==> config.mk <==
export PLATFORM = ihp-sg13g2
export DESIGN_NAME = instr_fetch
export DESIGN_NICKNAME = d
export VERILOG_FILES = /design/src/rtl/instr_fetch.sv
export SDC_FILE = /design/constraint.sdc
export NUM_CORES = 1
export LEC_CHECK = 0
export BUFFER_PORTS_ARGS = -buffer_cell sg13g2_buf_4
export CAP_MARGIN = 20
export CORE_MARGIN = 20
export CORE_UTILIZATION = 35
export CTS_BUF_LIST = sg13g2_buf_16
export DETAILED_ROUTE_END_ITERATION = 7
export SYNTH_ARGS = -nofsm -noshare
export SYNTH_HDL_FRONTEND = slang
export SYNTH_SLANG_ARGS = --single-unit
export TNS_END_PERCENT = 20
==> constraint.sdc <==
create_clock -name clk -period 2 [get_ports clk]
set_input_delay 0.1 -clock clk [delete_from_list [all_inputs] [get_ports clk]]
set_output_delay 0.1 -clock clk [all_outputs]
set_load 0.02 [all_outputs]
==> src/rtl/instr_fetch.sv <==
// Instruction fetch unit: drives a synchronous instruction memory, sequences the PC,
// absorbs decode stalls with a one-entry skid buffer and squashes fetches on redirect.
module instr_fetch #(
    parameter int              XLEN      = 32,
    parameter logic [XLEN-1:0] RESET_PC  = 32'h0000_0000,
    parameter logic [XLEN-1:0] NOP_INSTR = 32'h0000_0013
) (
    input  logic            clk,
    input  logic            n_reset,
    input  logic            stall,
    input  logic            redirect,
    input  logic [XLEN-1:0] redirect_pc,
    output logic [XLEN-1:0] Iaddress,
    input  logic [XLEN-1:0] Idata,
    output logic [XLEN-1:0] instr_out,
    output logic [XLEN-1:0] pc_out,
    output logic            valid_out
);

    typedef enum logic {
        FETCH = 1'b0,
        STALL = 1'b1
    } state_e;

    state_e            state_q, state_d;
    logic [XLEN-1:0]   fetch_pc_q, fetch_pc_d;
    logic [XLEN-1:0]   req_pc_q, req_pc_d;
    logic              req_valid_q, req_valid_d;
    logic [XLEN-1:0]   hold_instr_q, hold_instr_d;
    logic [XLEN-1:0]   hold_pc_q, hold_pc_d;
    logic              hold_valid_q, hold_valid_d;

    logic [XLEN-1:0]   target_pc;
    logic [XLEN-1:0]   seq_pc;
    logic              sel_valid;
    logic [XLEN-1:0]   sel_instr;
    logic [XLEN-1:0]   sel_pc;
    logic              unused_redirect_lsbs;

    // Redirect targets are always word aligned; the low bits are dropped.
    assign target_pc            = {redirect_pc[XLEN-1:2], 2'b00};
    assign seq_pc               = fetch_pc_q + XLEN'(4);
    assign unused_redirect_lsbs = ^redirect_pc[1:0];
    assign Iaddress             = fetch_pc_q;

    always_ff @(posedge clk) begin
        if (!n_reset) begin
            state_q <= FETCH;
        end else begin
            state_q <= state_d;
        end
    end

    always_comb begin
        state_d = state_q;
        if (redirect) begin
            state_d = FETCH;
        end else begin
            case (state_q)
                FETCH:   if (stall)  state_d = STALL;
                STALL:   if (!stall) state_d = FETCH;
                default:             state_d = FETCH;
            endcase
        end
    end

    always_comb begin
        fetch_pc_d   = fetch_pc_q;
        req_pc_d     = req_pc_q;
        req_valid_d  = req_valid_q;
        hold_instr_d = hold_instr_q;
        hold_pc_d    = hold_pc_q;
        hold_valid_d = hold_valid_q;
        if (redirect) begin
            // Squash the read in flight and any parked entry.
            fetch_pc_d   = target_pc;
            req_valid_d  = 1'b0;
            hold_valid_d = 1'b0;
        end else if (state_q == FETCH) begin
            if (stall) begin
                // Park the presented entry; the memory re-reads fetch_pc meanwhile.
                hold_instr_d = Idata;
                hold_pc_d    = req_pc_q;
                hold_valid_d = req_valid_q;
                req_pc_d     = fetch_pc_q;
                req_valid_d  = 1'b1;
            end else begin
                fetch_pc_d  = seq_pc;
                req_pc_d    = fetch_pc_q;
                req_valid_d = 1'b1;
            end
        end else if (!stall) begin
            fetch_pc_d  = seq_pc;
            req_pc_d    = fetch_pc_q;
            req_valid_d = 1'b1;
        end
    end

    always_ff @(posedge clk) begin
        if (!n_reset) begin
            fetch_pc_q   <= RESET_PC;
            req_pc_q     <= RESET_PC;
            req_valid_q  <= 1'b0;
            hold_instr_q <= NOP_INSTR;
            hold_pc_q    <= RESET_PC;
            hold_valid_q <= 1'b0;
        end else begin
            fetch_pc_q   <= fetch_pc_d;
            req_pc_q     <= req_pc_d;
            req_valid_q  <= req_valid_d;
            hold_instr_q <= hold_instr_d;
            hold_pc_q    <= hold_pc_d;
            hold_valid_q <= hold_valid_d;
        end
    end

    always_comb begin
        sel_valid = req_valid_q;
        sel_instr = Idata;
        sel_pc    = req_pc_q;
        if (state_q == STALL) begin
            sel_valid = hold_valid_q;
            sel_instr = hold_instr_q;
            sel_pc    = hold_pc_q;
        end
        valid_out = sel_valid;
        instr_out = sel_valid ? sel_instr : NOP_INSTR;
        pc_out    = sel_pc;
    end

endmodule

# Word-level counts from Yosys, hierarchy flattened
# Cells that the tools add are included.
dict set report totals {
  inputBits 68
  word_cells 29
  reg_bits 131
  out_inout_bits 97
}
dict set report classes {
  eq_ne 2
  muxes 11
  bitwise 3
  n_reduce_logical 4
  addsub 1
}
# op count
set op_table {}
lappend op_table {{2-to-1 mux 32 bit} 7}
lappend op_table {{adder 32 x 3 -> 32 bit (second input constant)} 1}
lappend op_table {{2-to-1 mux 1 bit} 4}
lappend op_table {{AND reduction 2 bit} 2}
lappend op_table {{inverter 1 bit} 3}
lappend op_table {{AND reduction 3 bit} 1}
lappend op_table {{!= test 2 x 1 -> 1 bit (second input constant)} 1}
lappend op_table {{!= test 2 bit (second input constant)} 1}
lappend op_table {{OR reduction 2 bit} 1}

# Logic depth before layout (Yosys ltp)
# Gate-level depths: netlist (run 1).
dict set report logic_depth {
  ltp_word 3
  depth_mapped 8
  ltp_nobuf 5
}

# Worst setup path before layout (run 1)
# Ideal clock, no wire load.
dict set report synth_timing {
  path_kind {reg-to-reg}
  start {register fetch_pc_q[3] (netlist: Iaddress[3])}
  end {register fetch_pc_q[23] (netlist: Iaddress[23])}
  arrival_time_ns 1.147
  required_ns 1.872
  period_less_slack_ns 1.275
  setup_ns 0.128
  stages_incl_launch_ff 9
  slack_ns 0.725
  n_path_buf 3
  path_cell_list {dfrbpq_1 > buf_8 > and4_2 > nand4_1 > buf_4 > buf_16 > nor4_2 > xnor2_1 > a21oi_1}
}
dict set report synth_via {
  elab_chain_len 3
}
# item line_no
set synth_lines {}
lappend synth_lines {{from (decl)} 26} ;# logic [XLEN-1:0] fetch_pc_q, fetch_pc_d;
lappend synth_lines {{from (signal assigned)} 108} ;# fetch_pc_q <= fetch_pc_d;
lappend synth_lines {{adder 32 x 3 -> 32 bit} 42} ;# assign seq_pc = fetch_pc_q + XLEN'(4);
lappend synth_lines {{2-to-1 mux 32 bit} {80, 92}}
lappend synth_lines {{2-to-1 mux 32 bit} 74} ;# if (redirect) begin
# No other way between the ends. The select of a mux whose other input is x is not followed.
# A chain may end at the register's enable or synchronous reset.

# Worst setup path after layout (run 1)
dict set report layout_timing {
  start {register state_q}
  end {output instr_out[22]}
}
dict set report layout_via {
  elab_chain_len 2
  elab_cells_between_ends 3
  classes_between {3 x mux}
}
# item line_no
set layout_lines {}
lappend layout_lines {{from (decl)} 25} ;# state_e state_q, state_d;
lappend layout_lines {{from (signal assigned)} 50} ;# state_q <= state_d;
lappend layout_lines {{2-to-1 mux 32 bit / 2-to-1 mux 1 bit (equally long branches)} 121} ;# if (state_q == STALL) begin
lappend layout_lines {{2-to-1 mux 32 bit *} 127} ;# instr_out = sel_valid ? sel_instr : NOP_INSTR;
lappend layout_lines {{to (decl)} 15} ;# output logic [XLEN-1:0] instr_out,
# Every way passes the cells marked *; elsewhere a longest branch is shown, timed or not.

==> summary.md, run 1 <==
The number of rows created at floorplan is 49, and the number of nets still failing antenna checks after routing is 0. The worst endpoint required time is 1.90 ns. The run finished, with violations left. In the final layout, the multi-input gates occupy 5630 um2. By startpoint and endpoint, the worst setup path is classified as reg -> out. Summed over all cells, the static leakage comes to 1200 nW.

The repair_antennas step left the layout with diodes totalling 0. Number of antenna violations at the first check in global routing: 0. In this run the critical register-to-register path is launched from Iaddress[10]. Based on the critical path, the design can be clocked at up to 0.587 GHz. Cells with a size suffix above 1 make up 22.4% of the layout.

Summed over all nets, wire length on Metal3 after detailed routing comes to 10.9 mm. The count of inserted tapcells is 0, and the Metal2 layer wirelength in the final routing is 15.2 mm. The run gives 676 as the synthesized netlist cell count. TritonCTS built the clock tree. After clock tree synthesis, the clock-pin slew on the worst setup and hold paths is 0.02 ns. Setup repair after global routing left no endpoint under its margin. The number of max-fanout violations in the final report is 1, and the detailed-routing iteration count for the pre-antenna-repair pass is 4. Summed over all nets, wire length on Metal4 after detailed routing comes to 385 um.

For the largest net degree at the start of global routing, the log shows 17. The vias after detailed routing was 5331; the power density over cell area was 492 nW/um2. The half-perimeter wire length of the detailed placement result is 20.5 mm. Once the floorplan was initialized, standard cells occupied 35.6% of the core. For the number of global-route vias before repair, the log shows 5794. At the pin with the least slew margin, the transition time is 0.442 ns. Of all cell types, the one taking the most synthesized area is dfrbpq_1. The tools report the final hold violation count as 0.

The worst pin sits at a relative slew slack of 82.4%. IR analysis of the VDD net gives a maximum drop of 8.80 mV. The element type at the critical path end was a primary output. Sequential cells were found to cover 49.3% of the synthesized design area. The max-slew violation count was 0.

Buffers placed on the I/O ports in this run total 158. Number of sinks on the clock net: 125. The floorplan step defined a core boundary enclosing 34900 um2. The average wire length per cell after detail routing is 25.6 um, and the synthesized area per cell is 18.4 um2. The checks that failed: max-fanout violations. The number of gates resized after CTS was 0. In the routed design, unresolved DRC markers number 0.

The minimum clock period was 1.70 ns; the number of buffers on the longest clock path was 3. Fraction of synthesized cell area taken by the top area cell type: 49.3%. The placed instance area is 15600 um2, and the total of fill cells in the finished design is 1921. Class of the worst hold path: in -> reg. The synthesis-to-finish area growth was 45.9%. Dividing the detail-routed via count by the number of cells gives 5.14.

OpenSTA, run right after detailed placement, puts the worst setup slack at 0.443 ns. In this run the horizontal extent of the chip is 228 um. The tools report the clock tree root buffer cell as buf_16.

After routing the design area is 18100 um2. The highest metal layer with signal wires was Metal4. Peak fanout along the critical path: 8. Synthesis inferred 125 register bits.

Clock insertion delay at the later pin of the skew report: 0.29 ns. Ranked by total cell area, the synthesized netlist is headed by dfrbpq_1 (49%), mux2_1 (17%), and2_1 (7.0%). The yosys synthesis warning count was 1.

Buffers inserted during clock tree synthesis total 49. Setup violations remaining at the end of the flow were counted as 0. In the final layout, flip-flops and latches occupy 6120 um2. The die extent in y is 228 um, and the number of nets in the layout is 1105. Setup slack on the critical path of the routed design comes to 0.296 ns. The critical path starts at state_q.

The arrival time at the worst endpoint is 1.60 ns, and the final period utilization is 85.2%. The worst setup path is launched from a register. After global routing the overflow that remains totals 0.

In the global route stage, overall resource usage came out at 6.86%. For the synthesized area, the log shows 12400 um2. The logs give 0.0155 ns for the maximum clock skew at final layout and 0 ns for the final-layout setup total negative slack. CTS built an H-tree with a depth of 5.

The logs give 165 for the number of top-level pins and 0 for the max-capacitance violation count. Placer congestion estimate: 0.514. The detailed router finished its first iteration with 213 violations. The die covers 52100 um2. Counting distinct cell types in the post-synthesis netlist gives 34. The tools report the global-route wire length before repair as 40.6 mm. The total wirelength of the detailed-routed design came out at 26.5 mm. The worst hold path begins at n_reset.
==> path summary, 6_finish.rpt <==
kind                     end  slack [ns]  cells after the start
max            instr_out[22]        0.30                      8
max reg2reg     Iaddress[21]        0.46                      6
min reg2reg  hold_instr_q[0]        0.32                      2
min            hold_pc_q[30]        0.01                      2
==> state kept, by name (all words and copies together), names as in the netlist <==
| register | cells |
|---|---|
| hold_valid_q | 1 |
| req_valid_q | 1 |
| Iaddress | 30 |
| hold_pc_q | 30 |
| hold_instr_q | 32 |
| state_q | 1 |
| req_pc_q | 30 |
==> report_power, final <==
group | switching (mW) | internal [mW]
Combinational | 0.289 | 0.345
Clock | 1.17 | 3.54
Sequential | 0.0634 | 3.51
Total | 1.52 | 7.40
==> per-stage QoR <==
step	util (%)	instances	hold WS (ns)	total power, mW
global placement	44.7	968	0.281	4.20
CTS	51.8	1035	0.00374	8.98
floorplan	-	803	0.203	3.94
global route	52.0	1038	0.00210	9.18
finish	52.0	1038	0.0146	8.92
detailed placement	44.7	968	0.279	4.21
==> worst max-delay path: stages, from the launching register on <==
cell and delay (ns):
dfrbpq_1 0.21, buf_1 0.17, buf_1 0.17, buf_1 0.15, buf_1 0.17, buf_1 0.16
a21oi_1 0.09, nor2_1 0.07, buf_4 0.13
==> routing by layer <==
metal   track usage, %  up-vias
Metal5               0        -
Metal4           0.135        0
Metal3            10.4       52
Metal2            17.7     2298
Metal1               -     2981
==> timing repair <==
action                    CTS  global route
hold endpoints to repair   15             3
hold buffers               15             3
setup buffers               0             0
==> kinds of logic (layout without fill, tap and decap cells) <==
logic type             Yosys count  count (layout)  share of synthesized area, %
buffers and inverters           72             307                          5.17
flip-flops                     125             125                          49.3
multiplexers                   119             119                          17.4
XOR/XNOR                        29              29                          3.39
AND/OR/NAND/NOR                237             237                          17.8
AO/OA/AOI/OAI                   92              92                          6.74
other                            2             129                         0.117
==> layout by cell type, fill, tap and decap left out, drive strengths merged, types with 3 or more instances in the layout <==
cell type	instances
and2	96
nor2b	36
tielo	4
tiehi	125
xnor2	22
o21ai	34
mux2	119
a21oi	57
nand2	20
nand3	15
and4	3
nand4	5
dlygate4sd3	18
nor4	14
inv	14
xor2	7
dfrbpq	125
nor3	8
nor2	34
buf	275
==> cell usage after synthesis <==
cell type / number
dfrbpq_1: 125
mux2_1: 118
and2_1: 96
a21oi_1: 57
buf_1: 40
nor2b_1: 36
nor2_1: 34
o21ai_1: 34
xnor2_1: 22
nand2_1: 20
nand3_1: 15
buf_2: 10
inv_1: 10
nor4_2: 9
nor3_1: 8
buf_4: 7
xor2_1: 7
nand4_1: 5
nor4_1: 5
and3_1: 2
and4_1: 2
or2_1: 2
a22oi_1: 1
and4_2: 1
buf_16: 1
buf_8: 1
dlygate4sd1_1: 1
dlygate4sd2_1: 1
inv_2: 1
mux2_2: 1
nand2b_1: 1
nand2b_2: 1
tiehi: 1
tielo: 1
==> final cells by class <==
cell class / count / share of cell area (%)
flip-flops and latches: 125 / 33.8
multi-input cells: 477 / 31.1
repair buffers: 244 / 17.2
clock buffers: 49 / 12.3
tie cells: 129 / 5.17
inverters: 11 / 0.341
clock inverters: 3 / 0.0901
Note: power is estimated with default switching activity, not from simulation.
==> inputs of run 2 (changes only) <==
--- a/config.mk
+++ b/config.mk
@@ -7,6 +7,7 @@
 export LEC_CHECK = 0
 export BUFFER_PORTS_ARGS = -buffer_cell sg13g2_buf_4
 export CAP_MARGIN = 20
+export CORE_ASPECT_RATIO = 0.7
 export CORE_MARGIN = 20
 export CORE_UTILIZATION = 35
 export CTS_BUF_LIST = sg13g2_buf_16
==> constraint.sdc (replaced) <==
create_clock -name clk -period 1.88 [get_ports clk]
set_input_delay 0.094 -clock clk [delete_from_list [all_inputs] [get_ports clk]]
set_output_delay 0.094 -clock clk [all_outputs]
set_load 0.02 [all_outputs]
==> summary.md, run 2 (synthesis gave the netlist of run 1 again) <==
The number of antenna violations at the first check in global routing was 0 (unchanged). Dominant cell type by count on the critical path: buf_1 (unchanged). The placer congestion estimate is 0.524 (was 0.514). The slew at the pin closest to its max-slew limit was 0.302 ns (was 0.442 ns). Highest metal layer with signal wires: Metal4 (unchanged). The vias per cell came out at 5.00 (was 5.14).

The flow ran to the end, but the final reports show violations. The register name with the most flops is hold_instr_q (unchanged). The count of routing violations after the opening detailed-route iteration was 134 (was 213); the number of nets in the layout was 1117 (was 1105).

The tools report the sort of element at the start of the critical path as a register (unchanged). The minimum clock period was 1.60 ns. The run gives 1050 (was 1038) as the non-filler instance count after layout.

The logs give 7.87 mW (was 7.40 mW) for the internal cell power and 7.2% (was 7.1%) for the combinational group share of total power. The run gives 0.28 ns (was 0.29 ns) as the clock insertion delay at the later pin of the skew report. The static power due to leakage was 1140 nW (was 1200 nW). The max-slew violation count is 0 (unchanged). The critical path startpoint was state_q (unchanged). Post-CTS setup buffer count: 0 (unchanged).

The die extent in y was 198 um (was 228 um). The core outline area was 34000 um2 (was 34900 um2); the number of cells traversed by the worst register-to-register path was 7 (was 6). The vias after detailed routing is 5253 (was 5331). The fraction of power consumed by the clock network was 52.7% (was 52.8%); the number of instances in the placed design was 977 (was 968).

The arrival time at the worst endpoint is 1.51 ns (was 1.60 ns). The tools report the start point of the worst hold path as redirect_pc[29] (was n_reset). The number of nets still failing antenna checks after routing came out at 0 (unchanged).

The total of fill cells in the finished design is 1863 (was 1921). For the total power after layout, the log shows 9.46 mW (was 8.92 mW). The element type at the critical path end was a primary output (unchanged). The peak fanout along the critical path was 8 (unchanged). Derived from the worst setup path, the maximum achievable clock frequency is 0.625 GHz.

The max-capacitance violation count was 0 (unchanged); the worst endpoint required time was 1.79 ns (was 1.90 ns). The clock edge transition at the registers on the reported setup and hold paths came out at 0.02 ns (about the same). For the detailed-routing iteration count for the pre-antenna-repair pass, the log shows 4 (unchanged). The slowest cell on the critical path is dfrbpq_1 (unchanged). The number of top-level pins came out at 165 (unchanged). The run gives 0.00617 ns (was 0.0155 ns) as the maximum clock skew at final layout.

The tools report the Metal2 layer wirelength in the final routing as 14.1 mm (was 15.2 mm). Number of max-fanout violations in the final report: 1 (unchanged). The tools report the number of levels in the clock H-tree as 5 (unchanged). The number of sinks on the clock net came out at 125 (unchanged).

The run gives 40 (was 49) as the number of rows created at floorplan. The flip-flop count of the largest register, all copies and words added came out at 32 (unchanged). The number of buffers on the longest clock path came out at 3 (unchanged). Setup repair after global routing left no endpoint under its margin. The final antenna diode count came out at 0 (unchanged). The launching point of the worst reg2reg path was Iaddress[3] (was Iaddress[10]). The count of inserted tapcells was 0 (unchanged); the stage delay of the slowest cell on the critical path was 0.20 ns (was 0.21 ns). The run gives 0 (unchanged) as the total congestion overflow.

The tightest slew margin relative to the limit came out at 87.9% (was 82.4%). For the peak ir drop on the vdd network, the log shows 11.4 mV (was 8.80 mV). Critical path cell sequence: buf_1 > buf_1 > buf_1 > buf_1 > a21oi_1 > nor2_1 > buf_4 (was buf_1 > buf_1 > buf_1 > buf_1 > buf_1 > a21oi_1 > nor2_1 > buf_4). Most frequent standard cell in the layout excluding fill and tap cells: buf_4 (unchanged). Leading cell types in the layout, fill and taps excluded: buf_4 (158), dfrbpq_1 (125), tiehi (125) (was buf_4 (159), dfrbpq_1 (125), tiehi (125)).

For the die outline area, the log shows 52400 um2 (was 52100 um2). The TritonCTS buffer count is 49 (unchanged), and the final period utilization is 85.1%. The clock tree root buffer cell was buf_16 (unchanged). Fraction of final layout cells sized beyond drive strength 1: 21.5% (was 22.4%). The class of the worst hold path is in -> reg (unchanged). Violations in the final reports: max-fanout violations (unchanged). The instance count along the most critical hold path works out to 3 (was 2). For the routed length on Metal4, the log shows 144 um (was 385 um).

TritonCTS built the clock tree. Length of routed Metal3 wiring: 12.6 mm (was 10.9 mm). Largest net degree at the start of global routing: 17 (unchanged). The width of the chip is 265 um (was 228 um), and the synthesis-to-finish area growth is 46.6% (was 45.9%). The sequential fraction of design power came out at 40.2% (was 40.1%).

The share of total power consumed by net switching is 16.8% (was 17.0%), and the starting density of the core is 36.5% (was 35.6%). The logs give 0 (unchanged) for the total DRC errors in the routed layout and 0 (unchanged) for the final hold violation count. The final-layout setup total negative slack is 0 ns (unchanged).

The total wirelength of the detailed-routed design is 26.8 mm (was 26.5 mm). The logs give 6.85% (was 6.86%) for the overall routing resource usage and 0 (unchanged) for the final setup violation count. The count of buffers from port buffering is 158 (unchanged), and the global-route wire length before repair is 41.1 mm (was 40.6 mm).

Number of global-route vias before repair: 5828 (was 5794). Net switching power figure: 1.59 mW (was 1.52 mW). The run gives 21.1 mm (was 20.5 mm) as the half-perimeter wire length of the detailed placement result.

The power density over cell area is 520 nW/um2 (was 492 nW/um2). The type of the setup path with the least slack was reg -> out (unchanged). The worst hold slack was 0.0218 ns (was 0.0146 ns); the average wire length per cell after detail routing was 25.6 um (about the same).
==> run 2: cell types whose count changed in the layout (fill, tap and decap cells not counted) <==
cell and delta:
buf_8 -1, buf_2 -4, buf_4 -1, dlygate4sd3_1 +3
buf_1 +15
==> run 2: path summary, 6_finish.rpt <==
check | endpoint | slack (ns)
min | Iaddress[29] | 0.02
max reg2reg | Iaddress[26] | 0.41
max | instr_out[22] | 0.28
min reg2reg | req_valid_q | 0.33
==> run 2: what timing repair did <==
action,in CTS,in global routing
endpoints found under the setup margin,0,0
gates resized for setup,0,0
endpoints found under the hold margin,21,0
hold buffers,21,0
==> run 2: power groups by stage <==
stage	clock network, mW	registers, mW	logic, mW
5_1_grt	5.18	3.82	0.743
3_3_place_gp	0	3.83	0.650
2_1_floorplan	0	3.82	0.373
6_report	4.98	3.80	0.677
3_5_place_dp	0	3.83	0.655
4_1_cts	5.04	3.81	0.688
==> run 2: area by class of cell <==
cell class | count | area, um2 | area share (%)
Clock buffer | 49 | 2220 | 12.2
Clock inverter | 3 | 16.3 | 0.0897
Inverter | 11 | 61.7 | 0.339
Multi-Input combinational cell | 477 | 5630 | 31.0
Sequential cell | 125 | 6120 | 33.6
Tie cell | 129 | 936 | 5.14
Timing Repair Buffer | 256 | 3210 | 17.6
==> run 2: routing by layer <==
metal	up-vias	global-route usage, %
Metal1	3008	-
Metal5	-	0
Metal3	15	12.1
Metal2	2230	15.6
Metal4	0	0
==> run 2: stage by stage <==
stage               utilization (%)  instance area (um2)  worst slack (ns)
floorplan                         -                13300             0.605
global placement               46.0                15600             0.435
detailed placement             46.0                15600             0.398
CTS                            53.6                18200             0.227
global route                   53.6                18200            0.0961
finish                         53.6                18200             0.280
==> run 2: critical path, delay by kind of cell, from the launching register on <==
family / cells / cell delay [ns]
buffers and inverters: 5 / 0.85
flip-flops: 1 / 0.20
AO/OA/AOI/OAI: 1 / 0.10
AND/OR/NAND/NOR: 1 / 0.07
==> inputs of run 3 (changes only) <==
--- a/config.mk
+++ b/config.mk
@@ -7,11 +7,14 @@
 export LEC_CHECK = 0
 export BUFFER_PORTS_ARGS = -buffer_cell sg13g2_buf_4
 export CAP_MARGIN = 20
+export CELL_PAD_IN_SITES_DETAIL_PLACEMENT = 1
+export CELL_PAD_IN_SITES_GLOBAL_PLACEMENT = 2
 export CORE_ASPECT_RATIO = 0.7
 export CORE_MARGIN = 20
 export CORE_UTILIZATION = 35
 export CTS_BUF_LIST = sg13g2_buf_16
 export DETAILED_ROUTE_END_ITERATION = 7
+export PLACE_DENSITY_LB_ADDON = 0.1
 export SYNTH_ARGS = -nofsm -noshare
 export SYNTH_HDL_FRONTEND = slang
 export SYNTH_SLANG_ARGS = --single-unit
==> summary.md, run 3 (synthesis gave the netlist of run 1 again) <==
The flow ran to the end, but the final reports show violations. Violations in the final reports: max-fanout violations (unchanged). The top cell family by delay on the critical path was buffers and inverters (unchanged). The highest clock rate is 0.600 GHz (was 0.625 GHz), and the width of the chip is 265 um (unchanged). The peak fanout along the critical path was 8 (unchanged). Stage delay of the slowest cell on the critical path: 0.28 ns (was 0.20 ns).

The number of max-fanout violations in the final report was 1 (unchanged). The total DRC errors in the routed layout was 0 (unchanged); the area taken by flip-flops and latches was 6120 um2 (unchanged). The number of buffers on the longest clock path was 3 (unchanged); the minimum clock period was 1.67 ns (was 1.60 ns).

The tightest slew margin relative to the limit is 86.4% (was 87.9%), and the worst hold slack is 0.0205 ns (was 0.0218 ns). For the clock insertion delay at the later pin of the skew report, the log shows 0.28 ns (about the same). The fraction of final layout cells sized beyond drive strength 1 was 21.5% (about the same); the number of levels in the clock H-tree was 5 (unchanged).

The fraction of power consumed by the clock network is 52.8% (was 52.7%). The clock tree root buffer cell is buf_16 (unchanged). The core outline area is 34000 um2 (unchanged). The placer congestion estimate is 0.519 (was 0.524). The final period utilization is 88.6% (was 85.1%), and the final-layout setup total negative slack is 0 ns (unchanged).

The arrival time at the worst endpoint is 1.57 ns (was 1.51 ns), and the global-route wire length before repair is 44.8 mm (was 41.1 mm). For the number of sinks on the clock net, the log shows 125 (unchanged). Count of routing violations after the opening detailed-route iteration: 178 (was 134).

The maximum clock skew at final layout is 0.00510 ns (was 0.00617 ns), and the half-perimeter wire length of the detailed placement result is 23.1 mm (was 21.1 mm). The run gives 1.64 mW (was 1.59 mW) as the net switching power figure. Number of nets still failing antenna checks after routing: 0 (unchanged). The vias after detailed routing is 5503 (was 5253), and the count of buffers from port buffering is 158 (unchanged). Slowest cell on the critical path: buf_1 (was dfrbpq_1).

The power density over cell area was 526 nW/um2 (was 520 nW/um2); the total of fill cells in the finished design was 2147 (was 1863). Final hold violation count: 0 (unchanged). Setup repair after global routing left no endpoint under its margin.

The number of rows created at floorplan is 40 (unchanged), and the largest net degree at the start of global routing is 17 (unchanged). The tools report the final setup violation count as 0 (unchanged). The slew at the pin closest to its max-slew limit is 0.340 ns (was 0.302 ns), and the overall routing resource usage is 7.44% (was 6.85%). TritonCTS buffer count: 49 (unchanged). The average wire length per cell after detail routing is 28.4 um (was 25.6 um).

The vias per cell is 5.31 (was 5.00). TritonCTS built the clock tree. For the number of antenna violations at the first check in global routing, the log shows 0 (unchanged). The flip-flop count of the largest register, all copies and words added is 32 (unchanged), and the combinational group share of total power is 7.2% (about the same). The synthesis-to-finish area growth came out at 45.6% (was 46.6%). The die extent in y was 198 um (unchanged); the total wirelength of the detailed-routed design was 29.4 mm (was 26.8 mm). The critical path buffer and inverter count is 4 (was 5), and the worst endpoint required time is 1.79 ns (about the same). The number of global-route vias before repair was 6084 (was 5828); the count of inserted tapcells was 0 (unchanged). The logs give 52400 um2 (unchanged) for the die outline area and 5630 um2 (unchanged) for the area of the multi-input gates. Critical path cell sequence: buf_1 > buf_1 > buf_1 > mux2_1 > buf_4 (was buf_1 > buf_1 > buf_1 > buf_1 > a21oi_1 > nor2_1 > buf_4).

The sort of element at the start of the critical path is a register (unchanged). The peak ir drop on the vdd network was 12.3 mV (was 11.4 mV); the final antenna diode count was 0 (unchanged). Leading cell types in the layout, fill and taps excluded: buf_4 (159), dfrbpq_1 (125), tiehi (125) (was buf_4 (158), dfrbpq_1 (125), tiehi (125)). Dominant cell type by count on the critical path: buf_1 (unchanged). The type of the setup path with the least slack was reg -> out (unchanged). The post-route standard cell area excluding fillers is 18100 um2 (was 18200 um2), and the max-slew violation count is 0 (unchanged). Register name with the most flops: hold_instr_q (unchanged). The internal cell power is 7.87 mW (about the same).

The number of top-level pins was 165 (unchanged); the detailed-routing iteration count for the pre-antenna-repair pass was 4 (unchanged). Class of the worst hold path: in -> reg (unchanged). For the sequential fraction of design power, the log shows 40.0% (was 40.2%). The starting density of the core was 36.5% (unchanged). The logs give 1104 (was 1117) for the number of nets in the layout and 15600 um2 (about the same) for the placed instance area. The static power due to leakage came out at 1060 nW (was 1140 nW). The max-capacitance violation count came out at 0 (unchanged).

The share of total power consumed by net switching is 17.3% (was 16.8%). The tools report the total congestion overflow as 0 (unchanged). Clock edge transition at the registers on the reported setup and hold paths: 0.02 ns (about the same). The most frequent standard cell in the layout excluding fill and tap cells was buf_4 (unchanged). The element type at the critical path end was a primary output (unchanged).
==> run 3: cell type report <==
type | count | area share (%)
inverters | 11 | 0.341
tie cells | 129 | 5.18
clock inverters | 3 | 0.0904
repair buffers | 243 | 17.0
flip-flops and latches | 125 | 33.9
clock buffers | 49 | 12.3
multi-input cells | 477 | 31.2
==> run 3: worst register-to-register path, stage delays in order, from the launching register on <==
cell	delay (ns)
dfrbpq_1	0.26
and4_2	0.24
nand4_1	0.17
buf_1	0.18
buf_1	0.22
nor4_2	0.20
xnor2_1	0.12
a21oi_1	0.08
==> run 3: worst paths after layout <==
kind	from	to	slack, ns	cells after the start
setup / recovery	state_q	pc_out[4]	0.21	5
hold / removal	redirect_pc[27]	Iaddress[27]	0.02	3
setup reg to reg	Iaddress[3]	Iaddress[29]	0.27	7
hold reg to reg	hold_instr_q[4]	hold_instr_q[4]	0.32	2
==> run 3: metal layers <==
| metal | global-route usage (%) | wire (um) | vias to the layer above |
|---|---|---|---|
| Metal3 | 11.6 | 12400 | 17 |
| Metal4 | 0 | 76 | 0 |
| Metal2 | 19.0 | 16900 | 2493 |
| Metal1 | - | - | 2993 |
| Metal5 | 0 | 0 | - |
==> run 3: power by group through the flow <==
stage | clock network [mW] | registers (mW) | logic (mW)
2_1_floorplan | 0 | 3.82 | 0.373
3_3_place_gp | 0 | 3.82 | 0.648
3_5_place_dp | 0 | 3.83 | 0.660
4_1_cts | 5.07 | 3.81 | 0.688
5_1_grt | 5.21 | 3.82 | 0.744
6_report | 5.02 | 3.81 | 0.682
==> run 3: stage by stage <==
stage	worst slack (ns)	power (mW)	instances	utilization, %
2_1_floorplan	0.605	4.19	803	-
3_3_place_gp	0.282	4.47	968	45.8
3_5_place_dp	0.244	4.49	968	45.8
4_1_cts	0.144	9.57	1037	53.2
5_1_grt	0.000296	9.78	1037	53.2
6_report	0.213	9.51	1037	53.2
==> run 3: timing repair <==
action	4_1_cts	5_1_grt
hold buffers	17	0
gates resized for setup	0	0
endpoints found under the setup margin	0	0
endpoints found under the hold margin	16	0
setup buffers	0	0
